[src/rtl/video_capture_pkg.sv]
// rtl/video_capture_pkg.sv - shared types and helpers for the video capture stage
//   px_entry_t : one queued pixel {data, x, y, sof, eol}
//   state_t    : beam-tracking FSM states
//   pack_argb  : 9-bit RGB333 to ARGB8888
//   sat_inc    : 9-bit coordinate increment that saturates at 511
package video_capture_pkg;

    typedef enum logic {
        SYNC_WAIT = 1'b0,
        FRAME     = 1'b1
    } state_t;

    typedef struct packed {
        logic [31:0] data;
        logic [8:0]  x;
        logic [8:0]  y;
        logic        sof;
        logic        eol;
    } px_entry_t;

    localparam logic [8:0] COORD_MAX = 9'h1FF;

    // Each 3-bit channel lands in the top bits of its byte; alpha is opaque.
    function automatic logic [31:0] pack_argb(input logic [8:0] rgb);
        return {8'hFF, rgb[2:0], 5'b0, rgb[5:3], 5'b0, rgb[8:6], 5'b0};
    endfunction

    function automatic logic [8:0] sat_inc(input logic [8:0] v);
        return (v == COORD_MAX) ? v : v + 9'd1;
    endfunction

endpackage

[src/rtl/video_capture_fifo.sv]
// rtl/video_capture_fifo.sv - synchronous first-word-fall-through FIFO
//   clk, rst_n      : clock, asynchronous active-low reset (empties the FIFO)
//   wr_en, wr_data  : write request; accepted when not full or when a read happens in the same cycle
//   rd_en, rd_data  : read request (ignored when empty); rd_data always shows the head entry
//   full, empty     : occupancy flags
module video_capture_fifo #(
    parameter int WIDTH = 52,
    parameter int DEPTH = 16
) (
    input  logic             clk,
    input  logic             rst_n,
    input  logic             wr_en,
    input  logic [WIDTH-1:0] wr_data,
    input  logic             rd_en,
    output logic [WIDTH-1:0] rd_data,
    output logic             full,
    output logic             empty
);

    localparam int AW = $clog2(DEPTH);

    logic [WIDTH-1:0] mem [DEPTH];
    logic [AW:0]      wr_ptr_q, wr_ptr_d;
    logic [AW:0]      rd_ptr_q, rd_ptr_d;
    logic             do_wr, do_rd;

    // Pointers carry one extra wrap bit so full and empty are distinguishable.
    assign empty   = (wr_ptr_q == rd_ptr_q);
    assign full    = (wr_ptr_q[AW] != rd_ptr_q[AW]) && (wr_ptr_q[AW-1:0] == rd_ptr_q[AW-1:0]);
    assign do_rd   = rd_en && !empty;
    assign do_wr   = wr_en && (!full || do_rd);
    assign rd_data = mem[rd_ptr_q[AW-1:0]];

    always_comb begin
        wr_ptr_d = wr_ptr_q;
        rd_ptr_d = rd_ptr_q;
        if (do_wr) wr_ptr_d = wr_ptr_q + 1'b1;
        if (do_rd) rd_ptr_d = rd_ptr_q + 1'b1;
    end

    always_ff @(posedge clk or negedge rst_n) begin
        if (!rst_n) begin
            wr_ptr_q <= '0;
            rd_ptr_q <= '0;
        end else begin
            wr_ptr_q <= wr_ptr_d;
            rd_ptr_q <= rd_ptr_d;
        end
    end

    always_ff @(posedge clk) begin
        if (do_wr) mem[wr_ptr_q[AW-1:0]] <= wr_data;
    end

endmodule

[src/rtl/video_capture.sv]
// rtl/video_capture.sv - raw video sampling, beam tracking and pixel FIFO output
//   clk, reset_n                      : clock, asynchronous active-low reset
//   rgb_i, hsync_i, vsync_i           : raw colour and active-low syncs from the core
//   hblank_i, vblank_i                : active-high blanking
//   px_valid, px_ready                : output handshake, pop on valid && ready
//   px_data, px_x, px_y, px_sof, px_eol : FIFO head (zero while empty)
//   frame_done, frame_count           : per-frame pulse and wrapping frame counter
//   overflow, ovf_clr_i               : sticky pixel-drop flag and its clear
module video_capture
    import video_capture_pkg::*;
#(
    parameter int H_ACTIVE   = 256,
    parameter int V_ACTIVE   = 240,
    parameter int PIX_DIV    = 2,
    parameter int FIFO_DEPTH = 16
) (
    input  logic        clk,
    input  logic        reset_n,
    input  logic [8:0]  rgb_i,
    input  logic        hsync_i,
    input  logic        vsync_i,
    input  logic        hblank_i,
    input  logic        vblank_i,
    output logic        px_valid,
    input  logic        px_ready,
    output logic [31:0] px_data,
    output logic [8:0]  px_x,
    output logic [8:0]  px_y,
    output logic        px_sof,
    output logic        px_eol,
    output logic        frame_done,
    output logic [15:0] frame_count,
    output logic        overflow,
    input  logic        ovf_clr_i
);

    localparam int                DIV_W    = (PIX_DIV > 1) ? $clog2(PIX_DIV) : 1;
    localparam logic [DIV_W-1:0]  DIV_LAST = DIV_W'(PIX_DIV - 1);
    localparam logic [9:0]        H_LIM    = 10'(H_ACTIVE);
    localparam logic [9:0]        V_LIM    = 10'(V_ACTIVE);

    logic [8:0]       rgb_q;
    logic             hsync_q, vsync_q, hblank_q, vblank_q;
    logic             hsync_prev_q, vsync_prev_q, hblank_prev_q;
    logic [DIV_W-1:0] div_q, div_d;
    state_t           state_q, state_d;
    logic [8:0]       x_q, x_d, y_q, y_d;
    logic [15:0]      frame_count_q, frame_count_d;
    logic             overflow_q, overflow_d;

    logic             ce, vs_fall, hb_rise, active, in_window, push, pop;
    logic             fifo_full, fifo_empty;
    px_entry_t        entry_in, head;
    logic             sync_unused;

    // hsync is kept with its history for completeness, but lines are
    // delimited by hblank so nothing downstream consumes it.
    assign sync_unused = hsync_q ^ hsync_prev_q;

    assign ce        = (div_q == DIV_LAST);
    assign vs_fall   = vsync_prev_q && !vsync_q;
    assign hb_rise   = hblank_q && !hblank_prev_q;
    assign active    = ce && !hblank_q && !vblank_q;
    assign in_window = ({1'b0, x_q} < H_LIM) && ({1'b0, y_q} < V_LIM);
    assign pop       = !fifo_empty && px_ready;

    assign entry_in.data = pack_argb(rgb_q);
    assign entry_in.x    = x_q;
    assign entry_in.y    = y_q;
    assign entry_in.sof  = (x_q == 9'd0) && (y_q == 9'd0);
    assign entry_in.eol  = ({1'b0, x_q} == H_LIM - 10'd1);

    always_comb begin
        div_d         = ce ? '0 : div_q + DIV_W'(1);
        state_d       = state_q;
        x_d           = x_q;
        y_d           = y_q;
        frame_count_d = frame_count_q;
        frame_done    = 1'b0;
        push          = 1'b0;
        case (state_q)
            SYNC_WAIT: begin
                if (vs_fall) begin
                    state_d = FRAME;
                    x_d     = '0;
                    y_d     = '0;
                end
            end
            FRAME: begin
                if (vs_fall) begin
                    frame_done    = 1'b1;
                    frame_count_d = frame_count_q + 16'd1;
                    x_d           = '0;
                    y_d           = '0;
                end else if (hb_rise && (x_q != 9'd0)) begin
                    x_d = '0;
                    y_d = sat_inc(y_q);
                end else if (active) begin
                    // Clipped pixels still advance x so later lines stay aligned.
                    push = in_window;
                    x_d  = sat_inc(x_q);
                end
            end
            default: state_d = SYNC_WAIT;
        endcase
        // A simultaneous pop frees the slot, so only a push into a full FIFO
        // without a pop loses the pixel. A drop beats a clear in the same cycle.
        if (push && fifo_full && !pop) overflow_d = 1'b1;
        else if (ovf_clr_i)            overflow_d = 1'b0;
        else                           overflow_d = overflow_q;
    end

    always_ff @(posedge clk or negedge reset_n) begin
        if (!reset_n) begin
            rgb_q         <= '0;
            hsync_q       <= 1'b1;
            vsync_q       <= 1'b1;
            hblank_q      <= 1'b0;
            vblank_q      <= 1'b0;
            hsync_prev_q  <= 1'b1;
            vsync_prev_q  <= 1'b1;
            hblank_prev_q <= 1'b0;
            div_q         <= '0;
            state_q       <= SYNC_WAIT;
            x_q           <= '0;
            y_q           <= '0;
            frame_count_q <= '0;
            overflow_q    <= 1'b0;
        end else begin
            rgb_q         <= rgb_i;
            hsync_q       <= hsync_i;
            vsync_q       <= vsync_i;
            hblank_q      <= hblank_i;
            vblank_q      <= vblank_i;
            hsync_prev_q  <= hsync_q;
            vsync_prev_q  <= vsync_q;
            hblank_prev_q <= hblank_q;
            div_q         <= div_d;
            state_q       <= state_d;
            x_q           <= x_d;
            y_q           <= y_d;
            frame_count_q <= frame_count_d;
            overflow_q    <= overflow_d;
        end
    end

    video_capture_fifo #(
        .WIDTH ($bits(px_entry_t)),
        .DEPTH (FIFO_DEPTH)
    ) u_fifo (
        .clk     (clk),
        .rst_n   (reset_n),
        .wr_en   (push),
        .wr_data (entry_in),
        .rd_en   (px_ready),
        .rd_data (head),
        .full    (fifo_full),
        .empty   (fifo_empty)
    );

    // The FIFO memory is not reset, so outputs are forced to zero while empty.
    assign px_valid    = !fifo_empty;
    assign px_data     = fifo_empty ? '0 : head.data;
    assign px_x        = fifo_empty ? '0 : head.x;
    assign px_y        = fifo_empty ? '0 : head.y;
    assign px_sof      = !fifo_empty && head.sof;
    assign px_eol      = !fifo_empty && head.eol;
    assign frame_count = frame_count_q;
    assign overflow    = overflow_q;

endmodule

[config.mk]
export PLATFORM = asap7
export DESIGN_NAME = video_capture
export DESIGN_NICKNAME = d
export VERILOG_FILES = /design/src/rtl/video_capture_pkg.sv /design/src/rtl/video_capture_fifo.sv /design/src/rtl/video_capture.sv
export SDC_FILE = /design/constraint.sdc
export NUM_CORES = 1
export LEC_CHECK = 0
export BUFFER_PORTS_ARGS = -buffer_cell BUFx2_ASAP7_75t_R
export CAP_MARGIN = 20
export CORE_ASPECT_RATIO = 1.4
export CORE_MARGIN = 1
export CORE_UTILIZATION = 59
export CORNER = TC
export CTS_BUF_LIST = BUFx8_ASAP7_75t_R
export CTS_CLUSTER_DIAMETER = 20
export DETAILED_ROUTE_END_ITERATION = 10
export PLACE_DENSITY = 0.88
export SYNTH_ARGS = -nofsm -noshare
export SYNTH_HDL_FRONTEND = slang
export SYNTH_HIERARCHICAL = 1
export SYNTH_MINIMUM_KEEP_SIZE = 0
export SYNTH_SLANG_ARGS = --single-unit
[constraint.sdc]
# times in ps, capacitances in fF
create_clock -name clk -period 490 [get_ports clk]
set_input_delay 73.5 -clock clk [delete_from_list [all_inputs] [get_ports clk]]
set_output_delay 73.5 -clock clk [all_outputs]
set_load 2 [all_outputs]
==> key figures, run 1 <==
Yosys
  • Total of warnings raised by yosys: 33
  • Synth Register Bits: 893
  • Cells after synthesis: approximately 4600
  • Synthesized cell area: a little over 600 sq um
  • Post-synth cell types: 38
  • Avg Inst Size Synth: around 0.13 sq um
  • Async SR Flop Fraction: 0.06831
  • Seq/Total Area, Yosys: 0.4404
  • Main flop type after synthesis: DFFHQNx1

Floorplanning
  • Die Ht: about 40 um
  • I/O Pins: 88
  • Core ar.: about 1000 sq um
  • Die W: between 20 and 30 um
  • Die Area: around 1200 sq um
  • # rows: 139
  • Starting Density: 0.5954

Power
  • Int Pwr: 0.007789 W
  • NetSw: slightly below 0.004 W
  • Power Dens Cells: roughly 18000 nW/um^2
  • Worst vdd ir: between 9000 and 10000 uV
  • Total Power: around 0.012 W
  • Combinational power share: 0.478
  • Seq pwr share: 0.383
  • Clock network power share: 0.138
  • Pleak: approximately 570 nW
  • Sw frac: 0.3334

STA
  • Unrepaired setup endpoints after global routing: yes
  • Fin Hold WS: 10.43 ps
  • Fin crit share: 1.032
  • Fmax: ~2000 MHz
  • Final worst slack: -15.76 ps
  • Least-Margin Pin Slew: around 190 ps
  • Slew Limit Fails: 0
  • Hold Fails Final Rpt: 0
  • Min cycle time layout: 505.8 ps
  • Worst slew margin: 0.4117
  • Clk_skew: between 8 and 9 ps
  • Setup violators final: 47

Routing
  • Drt total wl: about 13000 um
  • Drt drc: 0
  • Avg WL per Cell: roughly 2.5 um
  • Vias: about 41000
  • Pre-Repair DR Iteration Count: 4
  • First DRT Iteration DRCs: ~990
  • Antenna-violating nets left: 0
  • DR vias/cell: between 7 and 8

Worst setup path
  • FF-to-FF Start: x_q[7]$_DFFE_PN0P_
  • CP Launch Type: register
  • Slowest-stage cell, CP: DFFASRHQNx1
  • Worst Path Max Fanout: 42
  • Arrival time at the worst endpoint: between 400 and 500 ps
  • WP data required: roughly 420 ps
  • Critical path type: reg2out
  • CP max stage delay: between 60 and 70 ps
  • Worst setup EP type: output port
  • Worst Setup SP: u_fifo/rd_ptr_q[1]$_DFFE_PN0P_
  • Worst r2r dst: u_fifo/mem[5][43]$_DFFE_PP_
  • Worst r2r path cells: 10
  • Flop-to-flop setup slack: approximately 6.3 ps
  • CP Capture Point: px_y[7]
  • Cells along the critical path: BUFx6f, BUFx3, BUFx16f, OA211x2, OR4x1, AND3x1, AND2x2, BUFx2

Run status
  • Violated checks: negative setup slack
  • Outcome: finished with violations

Layout
  • Fin area: ~660 sq um
  • Fin util: 0.6559
  • Layout cell share with drive strength beyond 1: 0.3450
  • Number of diodes: 0
  • Nets: slightly below 5000
  • Syn-to-layout area delta: 10.16%

GRT
  • Vias in the first global route: around 37000
  • All-Layer GR Usage: 0.1293
  • Total grt overflow: 0
  • First-pass GRT wire length: between 15000 and 20000 um
  • Largest net degree at the start of global routing: 85

Clocking
  • Clk root buf: BUFx8
  • CTS clk-pin slew, worst paths: around 16 ps
  • CTS Buf Count: between 90 and 100
  • CTS tree: done
  • Clock buffer depth: 3
  • H-tree levels: 3
  • CTS Sinks: between 800 and 900
  • Clk Latency, worst-skew pair: just under 100 ps

Placed design
  • DP Wirelength: about 7400 um
  • Final GP Congestion: 0.5710
  • Area post-placement: approximately 620 sq um
  • Buffers on Ports: between 80 and 90

Min path
  • Hold Startpoint: hblank_i
  • Worst min-delay path class: in2reg

Run
  • Max-Cap Viols: 0
metrics by stage:
step	instances	setup TNS, ps	setup slack [ps]
global placement	5000	0	28.08
global route	5281	-1125	-27.72
floorplan	4843	0	3.338
detailed placement	5000	0	20.19
finish	5281	-416.0	-15.76
CTS	5234	-241.8	-11.59
what timing repair did:
action | 4_1_cts | 5_1_grt
hold endpoints to repair | 20 | 0
gates cloned | 20 | 31
pin swaps | 18 | 55
setup endpoints to repair | 52 | 52
setup buffers | 15 | 16
hold buffers | 30 | 0
gates resized for setup | 132 | 131
layout by cell type (no fill, tap or decap), types with 5 or more instances in the layout:
cell	netlist	layout
AND2x2	69	66
AND3x1	29	24
AND3x2	0	5
AND4x1	7	7
AO21x1	207	194
AO21x2	0	13
AO33x2	95	95
AOI21x1	7	7
BUFx10	0	8
BUFx12f	0	33
BUFx16f	0	16
BUFx2	361	89
BUFx24	0	5
BUFx3	39	82
BUFx6f	10	85
BUFx8	0	129
DFFASRHQNx1	61	61
DFFHQNx1	832	832
INVx1	291	318
INVx2	1	10
INVx3	0	6
NAND2x1	1296	1255
NAND2x2	0	41
NOR2x1	165	165
OA211x2	230	230
OA21x2	716	716
OA33x2	20	20
OAI21x1	9	9
OR2x2	7	7
OR3x1	71	71
OR4x1	39	39
OR5x1	13	13
TIEHIx1	2	117
TIELOx1	1	104
XNOR2x2	20	20
critical path, delay by kind of cell, from the launching register on:
family | cells | cell delay, ps
buffers and inverters | 4 | 97
DFF | 1 | 65
AOI/OAI and AO/OA | 1 | 61
and+or+nand+nor | 3 | 86
logic make-up after synthesis:
logic type | share of synthesized area
buf+inv | 0.07308
flops | 0.4404
compound gates | 0.2290
xor+xnor | 0.006984
other cells | 0.0002175
simple gates | 0.2503
registers in the layout (all words and copies together) (netlist names):
register and count:
overflow 1, u_fifo/mem 832, hblank_q 1, frame_count 16, x_q 9, vsync_prev_q 1, rgb_q 9, vblank_q 1
vsync_q 1, y_q 9, u_fifo/wr_ptr_q 5, hblank_prev_q 1, state_q 1, ce 1, u_fifo/rd_ptr_q 5
power by group through the flow:
| stage | Sequential, W | Combinational (W) | Clock, W |
|---|---|---|---|
| floorplan | 0.00447 | 0.00422 | 0 |
| global placement | 0.00452 | 0.00480 | 0 |
| detailed placement | 0.00453 | 0.00485 | 0 |
| CTS | 0.00446 | 0.00520 | 0.00161 |
| global route | 0.00452 | 0.00578 | 0.00168 |
| finish | 0.00448 | 0.00559 | 0.00162 |
routing by layer:
layer	vias up	GRT usage	wire length [um]
M4	310	0.02211	1642
M6	0	0	2
M1	15630	-	-
M5	4	0.02272	311
M7	-	0	0
M2	22410	0.2965	4411
M3	2988	0.2844	6870
worst min path at each step:
stage / end / slack (ps) / cells past startpoint
finish: hblank_q$_DFF_PN0_ / 10 / 3
global route: hblank_q$_DFF_PN0_ / 1 / 3
CTS: rgb_q[4]$_DFF_PN0_ / 2 / 3
detailed placement: ce$_DFF_PN0_ / 46 / 0
global placement: ce$_DFF_PN0_ / 46 / 0
floorplan: ce$_DFF_PN0_ / 44 / 0
Yosys cell counts, types with 2 or more instances:
master / n / share of area
NAND2x1: 1296 / 0.19
DFFHQNx1: 832 / 0.40
OA21x2: 716 / 0.12
BUFx2: 361 / 0.044
INVx1: 291 / 0.021
OA211x2: 230 / 0.044
AO21x1: 207 / 0.030
NOR2x1: 165 / 0.024
AO33x2: 95 / 0.023
OR3x1: 71 / 0.010
AND2x2: 69 / 0.010
DFFASRHQNx1: 61 / 0.038
BUFx3: 39 / 0.0057
OR4x1: 39 / 0.0066
AND3x1: 29 / 0.0042
OA33x2: 20 / 0.0048
XNOR2x2: 20 / 0.0053
OR5x1: 13 / 0.0025
BUFx6f: 10 / 0.0024
OAI21x1: 9 / 0.0017
AND4x1: 7 / 0.0012
AOI21x1: 7 / 0.0014
OR2x2: 7 / 0.0010
AND5x1: 6 / 0.0012
AO32x1: 4 / 0.00077
XNOR2x1: 3 / 0.00087
XOR2x2: 3 / 0.00080
AO31x2: 2 / 0.00077
NOR3x1: 2 / 0.00053
OA31x2: 2 / 0.00072
TIEHIx1: 2 / 0.00014
area by class of cell:
cell class,count,area (sq um)
clock buffers,122,21.35
clock inverters,47,2.464
fillers,4536,348.7
inverters,292,12.99
multi-input cells,3026,296.6
flip-flops and latches,893,265.7
well taps,348,10.15
tie cells,221,9.667
repair buffers,331,45.56
repair inverters,1,0.1166
Note: power is estimated with default switching activity, not from simulation.
==> run 2, diff against run 1 <==
--- a/config.mk
+++ b/config.mk
@@ -9,14 +9,12 @@
 export CAP_MARGIN = 20
 export CORE_ASPECT_RATIO = 1.4
 export CORE_MARGIN = 1
-export CORE_UTILIZATION = 59
+export CORE_UTILIZATION = 58
 export CORNER = TC
 export CTS_BUF_LIST = BUFx8_ASAP7_75t_R
 export CTS_CLUSTER_DIAMETER = 20
 export DETAILED_ROUTE_END_ITERATION = 10
-export PLACE_DENSITY = 0.88
+export PLACE_DENSITY = 0.87
 export SYNTH_ARGS = -nofsm -noshare
 export SYNTH_HDL_FRONTEND = slang
-export SYNTH_HIERARCHICAL = 1
-export SYNTH_MINIMUM_KEEP_SIZE = 0
 export SYNTH_SLANG_ARGS = --single-unit
==> run 2 against run 1 <==
  * Clock power fell by 43%
  * Sequential cell count fell by 368
  * Cell count fell by 41%
  * Largest power group unchanged
  * Global-route usage rose by 1.9 points
  * Synthesized cell count fell by 38%
  * Synthesized area fell by 36%
  * Combinational power fell by 47%
  * The flow still finishes with violations (negative setup slack)
  * Sequential share of layout area fell by 0.95 points
  * Cell area fell by 39%
  * Critical path type is now reg2reg
  * Sequential power fell by 47%
==> key figures, run 2 <==
Run status
  • Outcome: finished with violations (unchanged)
  • Violated checks: negative setup slack (unchanged)

Min path
  • Hold path cells: 3 (unchanged)
  • Worst min-delay path class: in2reg (unchanged)
  • Hold path endpoint: overflow$_DFFE_PN0P_ (was hblank_q$_DFF_PN0_)
  • Hold Startpoint: ovf_clr_i (was hblank_i)

Worst setup path
  • Critical path type: reg2reg (was reg2out)
  • CP Launch Type: register (unchanged)
  • WP data required: 563 ps (was 417 ps)
  • Worst r2r dst: u_fifo.mem[10][26]$_DFFE_PP_ (was u_fifo/mem[5][43]$_DFFE_PP_)
  • Worst r2r path cells: 9 (was 10)
  • Flop-to-flop setup slack: -15 ps (was 6 ps)
  • Worst setup EP type: register (was output port)
  • Worst Path Max Fanout: 105 (was 42)
  • FF-to-FF Start: u_fifo.rd_ptr_q[1]$_DFFE_PN0P_ (was x_q[7]$_DFFE_PN0P_)
  • Arrival time at the worst endpoint: 578 ps (was 432 ps)

Placed design
  • Area post-placement: 380.9 sq um (was 615.9 sq um)
  • Dpl ws: 50.56 ps (was 20.19 ps)
  • DP Wirelength: 5950 um (was 7432 um)
  • Final GP Congestion: 0.6019 (was 0.5710)
  • Buffers on Ports: 71 (was 86)

Layout
  • Layout cell share with drive strength beyond 1: 0.2654 (was 0.3450)
  • Syn-to-layout area delta: 5.184% (was 10.16%)
  • Number of diodes: 0 (unchanged)
  • Most common cell after layout, fill and taps aside: DFFHQNx1 (was NAND2x1)
  • Nets: 2857 (was 4879)
  • Max FFs per register: 464 (was 832)
  • Fin area: 405.8 sq um (was 664.7 sq um)
  • Most frequent cells in the layout: DFFHQNx1, AOI21x1, AND5x1, NAND2x1, INVx1 (was NAND2x1, DFFHQNx1, OA21x2, INVx1, OA211x2)
  • Fin util: 0.6167 (was 0.6559)

STA
  • Clk_skew: 6.743 ps (was 8.776 ps)
  • Fmax: 1980 MHz (was 1977 MHz)
  • Worst slew margin: 0.3019 (was 0.4117)
  • Least-Margin Pin Slew: 223.4 ps (was 188.3 ps)
  • Hold Fails Final Rpt: 0 (unchanged)
  • Fin crit share: 1.031 (was 1.032)
  • Final worst slack: -15.16 ps (was -15.76 ps)
  • Setup violators final: 37 (was 47)
  • Slew Limit Fails: 0 (unchanged)
  • Min cycle time layout: 505.2 ps (was 505.8 ps)
  • Unrepaired setup endpoints after global routing: yes (unchanged)

Routing
  • Avg WL per Cell: 3.337 um (was 2.507 um)
  • Pre-Repair DR Iteration Count: 5 (was 4)
  • First DRT Iteration DRCs: 904 (was 985)
  • Vias: 29960 (was 41340)
  • Antenna-violating nets left: 0 (unchanged)
  • DR vias/cell: 9.667 (was 7.828)
  • Drt total wl: 10340 um (was 13240 um)
  • Drt drc: 0 (unchanged)

Clocking
  • Clk Latency, worst-skew pair: 92 ps (was 99 ps)
  • CTS tree: done (unchanged)
  • Clk root buf: BUFx8 (unchanged)
  • H-tree levels: 2 (was 3)
  • CTS Sinks: 525 (was 893)
  • CTS Buf Count: 58 (was 96)
  • Clock buffer depth: 3 (unchanged)
  • CTS clk-pin slew, worst paths: 16 ps (about the same)

Yosys
  • Total of warnings raised by yosys: 1 (was 33)
  • Yosys top cell by area: DFFHQNx1 (unchanged)
  • Seq/Total Area, Yosys: 0.4106 (was 0.4404)
  • Area share of the largest cell type after synthesis: 0.3507 (was 0.4021)
  • Async SR Flop Fraction: 0.1162 (was 0.06831)
  • Synth Register Bits: 525 (was 893)
  • Cells after synthesis: 2853 (was 4625)
  • Commonest cells post-synth: DFFHQNx1, AOI21x1, BUFx2, AND5x1, NAND2x1 (was NAND2x1, DFFHQNx1, OA21x2, BUFx2, INVx1)
  • Main flop type after synthesis: DFFHQNx1 (unchanged)
  • Post-synth cell types: 42 (was 38)
  • Avg Inst Size Synth: 0.1352 sq um (was 0.1305 sq um)
  • Main area contributors after synthesis: DFFHQNx1, AOI21x1, AND5x1, NAND2x1, DFFASRHQNx1 (was DFFHQNx1, NAND2x1, OA21x2, OA211x2, BUFx2)
  • Synthesized cell area: 385.8 sq um (was 603.4 sq um)
  • Cell with the most instances after synthesis: DFFHQNx1 (was NAND2x1)

GRT
  • Vias in the first global route: 26270 (was 36980)
  • All-Layer GR Usage: 0.1486 (was 0.1293)
  • Largest net degree at the start of global routing: 106 (was 85)
  • Total grt overflow: 0 (unchanged)
  • GR Layer Usage M4: 0.04240 (was 0.02211)
  • First-pass GRT wire length: 14680 um (was 19430 um)
  • M2 Track Usage GR: 0.3219 (was 0.2965)
  • GR peak layer: M2 (unchanged)
  • GR M3 Demand/Resource: 0.3158 (was 0.2844)

Run
  • Max-Cap Viols: 0 (unchanged)

Power
  • Pleak: 353.4 nW (was 573.8 nW)
  • Power Dens Cells: 15400 nW/um^2 (was 17580 nW/um^2)
  • Worst vdd ir: 10730 uV (was 9382 uV)

Floorplanning
  • Die Ht: 32.52 um (was 39.84 um)
  • # rows: 112 (was 139)
  • Die Area: 773.8 sq um (was 1156 sq um)
  • Core ar.: 658.1 sq um (was 1013 sq um)
  • Starting Density: 0.5863 (was 0.5954)
  • Die W: 23.80 um (was 29.03 um)
  • I/O Pins: 88 (unchanged)
run 2: cell count changes after synthesis, sizes merged, moves of 27 or more:
cell | previous run | this run
OA21 | 716 | 169
NAND2 | 1296 | 303
AND2 | 69 | 36
INV | 292 | 211
OR5 | 14 | 114
AND5 | 7 | 309
OR3 | 71 | 15
AO33 | 95 | 36
BUF | 411 | 384
NOR2 | 165 | 43
AO21 | 207 | 63
OA211 | 230 | 131
DFFHQN | 832 | 464
AOI21 | 7 | 338
run 2: area by class of cell:
type / count / area [sq um]
fillers: 2894 / 252.2
multi-input cells: 1737 / 189.2
flip-flops and latches: 525 / 158.4
repair buffers: 230 / 25.85
clock buffers: 68 / 11.90
inverters: 211 / 9.331
well taps: 224 / 6.532
tie cells: 76 / 3.324
clock inverters: 27 / 1.254
repair inverters: 1 / 0.05832
run 2: worst max-delay path by stage:
stage                                         endpoint  slack, ps                            from
after floorplan                                px_y[6]        129  u_fifo.wr_ptr_q[2]$_DFFE_PN0P_
final                     u_fifo.mem[10][26]$_DFFE_PP_        -15  u_fifo.rd_ptr_q[1]$_DFFE_PN0P_
after global routing                           px_x[5]         -7  u_fifo.rd_ptr_q[1]$_DFFE_PN0P_
after global placement                          px_eol         52  u_fifo.rd_ptr_q[1]$_DFFE_PN0P_
after CTS                                      px_y[5]        0.7  u_fifo.rd_ptr_q[1]$_DFFE_PN0P_
after detailed placement                        px_eol         51  u_fifo.rd_ptr_q[1]$_DFFE_PN0P_
run 2: per-layer routing:
layer | vias up | wire (um)
M1 | 10400 | -
M2 | 15730 | 2710
M3 | 3357 | 5223
M4 | 451 | 1920
M5 | 11 | 472
M6 | 3 | 8
M7 | - | 5
run 2: cells by family after synthesis:
group / share of synthesized area
flip-flops: 0.4106
AND/OR/NAND/NOR: 0.2463
XOR/XNOR: 0.01168
AO/OA/AOI/OAI: 0.2262
buffers and inverters: 0.1050
other: 0.0002267
run 2: where the power goes:
part / switching [W] / internal, W / total (W)
Combinational: 0.00160 / 0.00134 / 0.00294
Clock: 0.000444 / 0.000478 / 0.000922
Sequential: 0.000351 / 0.00204 / 0.00239
run 2: critical path, stage by stage (launching register included):
cell and delay (ps):
DFFASRHQNx1 66, BUFx10 33, BUFx12f 21, XOR2x2 27
OR4x2 63, OR3x1 45, BUFx6f 33, BUFx6f 43
AND5x1 65, AOI21x1 14
run 2: through the flow:
step | hold slack (ps) | std cells | total power (W) | TNS [ps]
2_1_floorplan | 44.48 | 2927 | 0.004595 | 0
3_3_place_gp | 46.37 | 2940 | 0.004973 | 0
3_5_place_dp | 47.73 | 2940 | 0.005021 | 0
4_1_cts | 2.984 | 3067 | 0.005951 | 0
5_1_grt | 1.357 | 3099 | 0.006370 | -57.56
6_report | 6.092 | 3099 | 0.006249 | -292.3
run 2: timing repair:
action                                 4_1_cts  5_1_grt
setup endpoints to repair                   37       35
hold buffers                                25        0
setup buffers                                4       17
endpoints found under the hold margin       13        0
cloned                                       3       16
gates resized for setup                     29       66
pin swaps                                    8       21
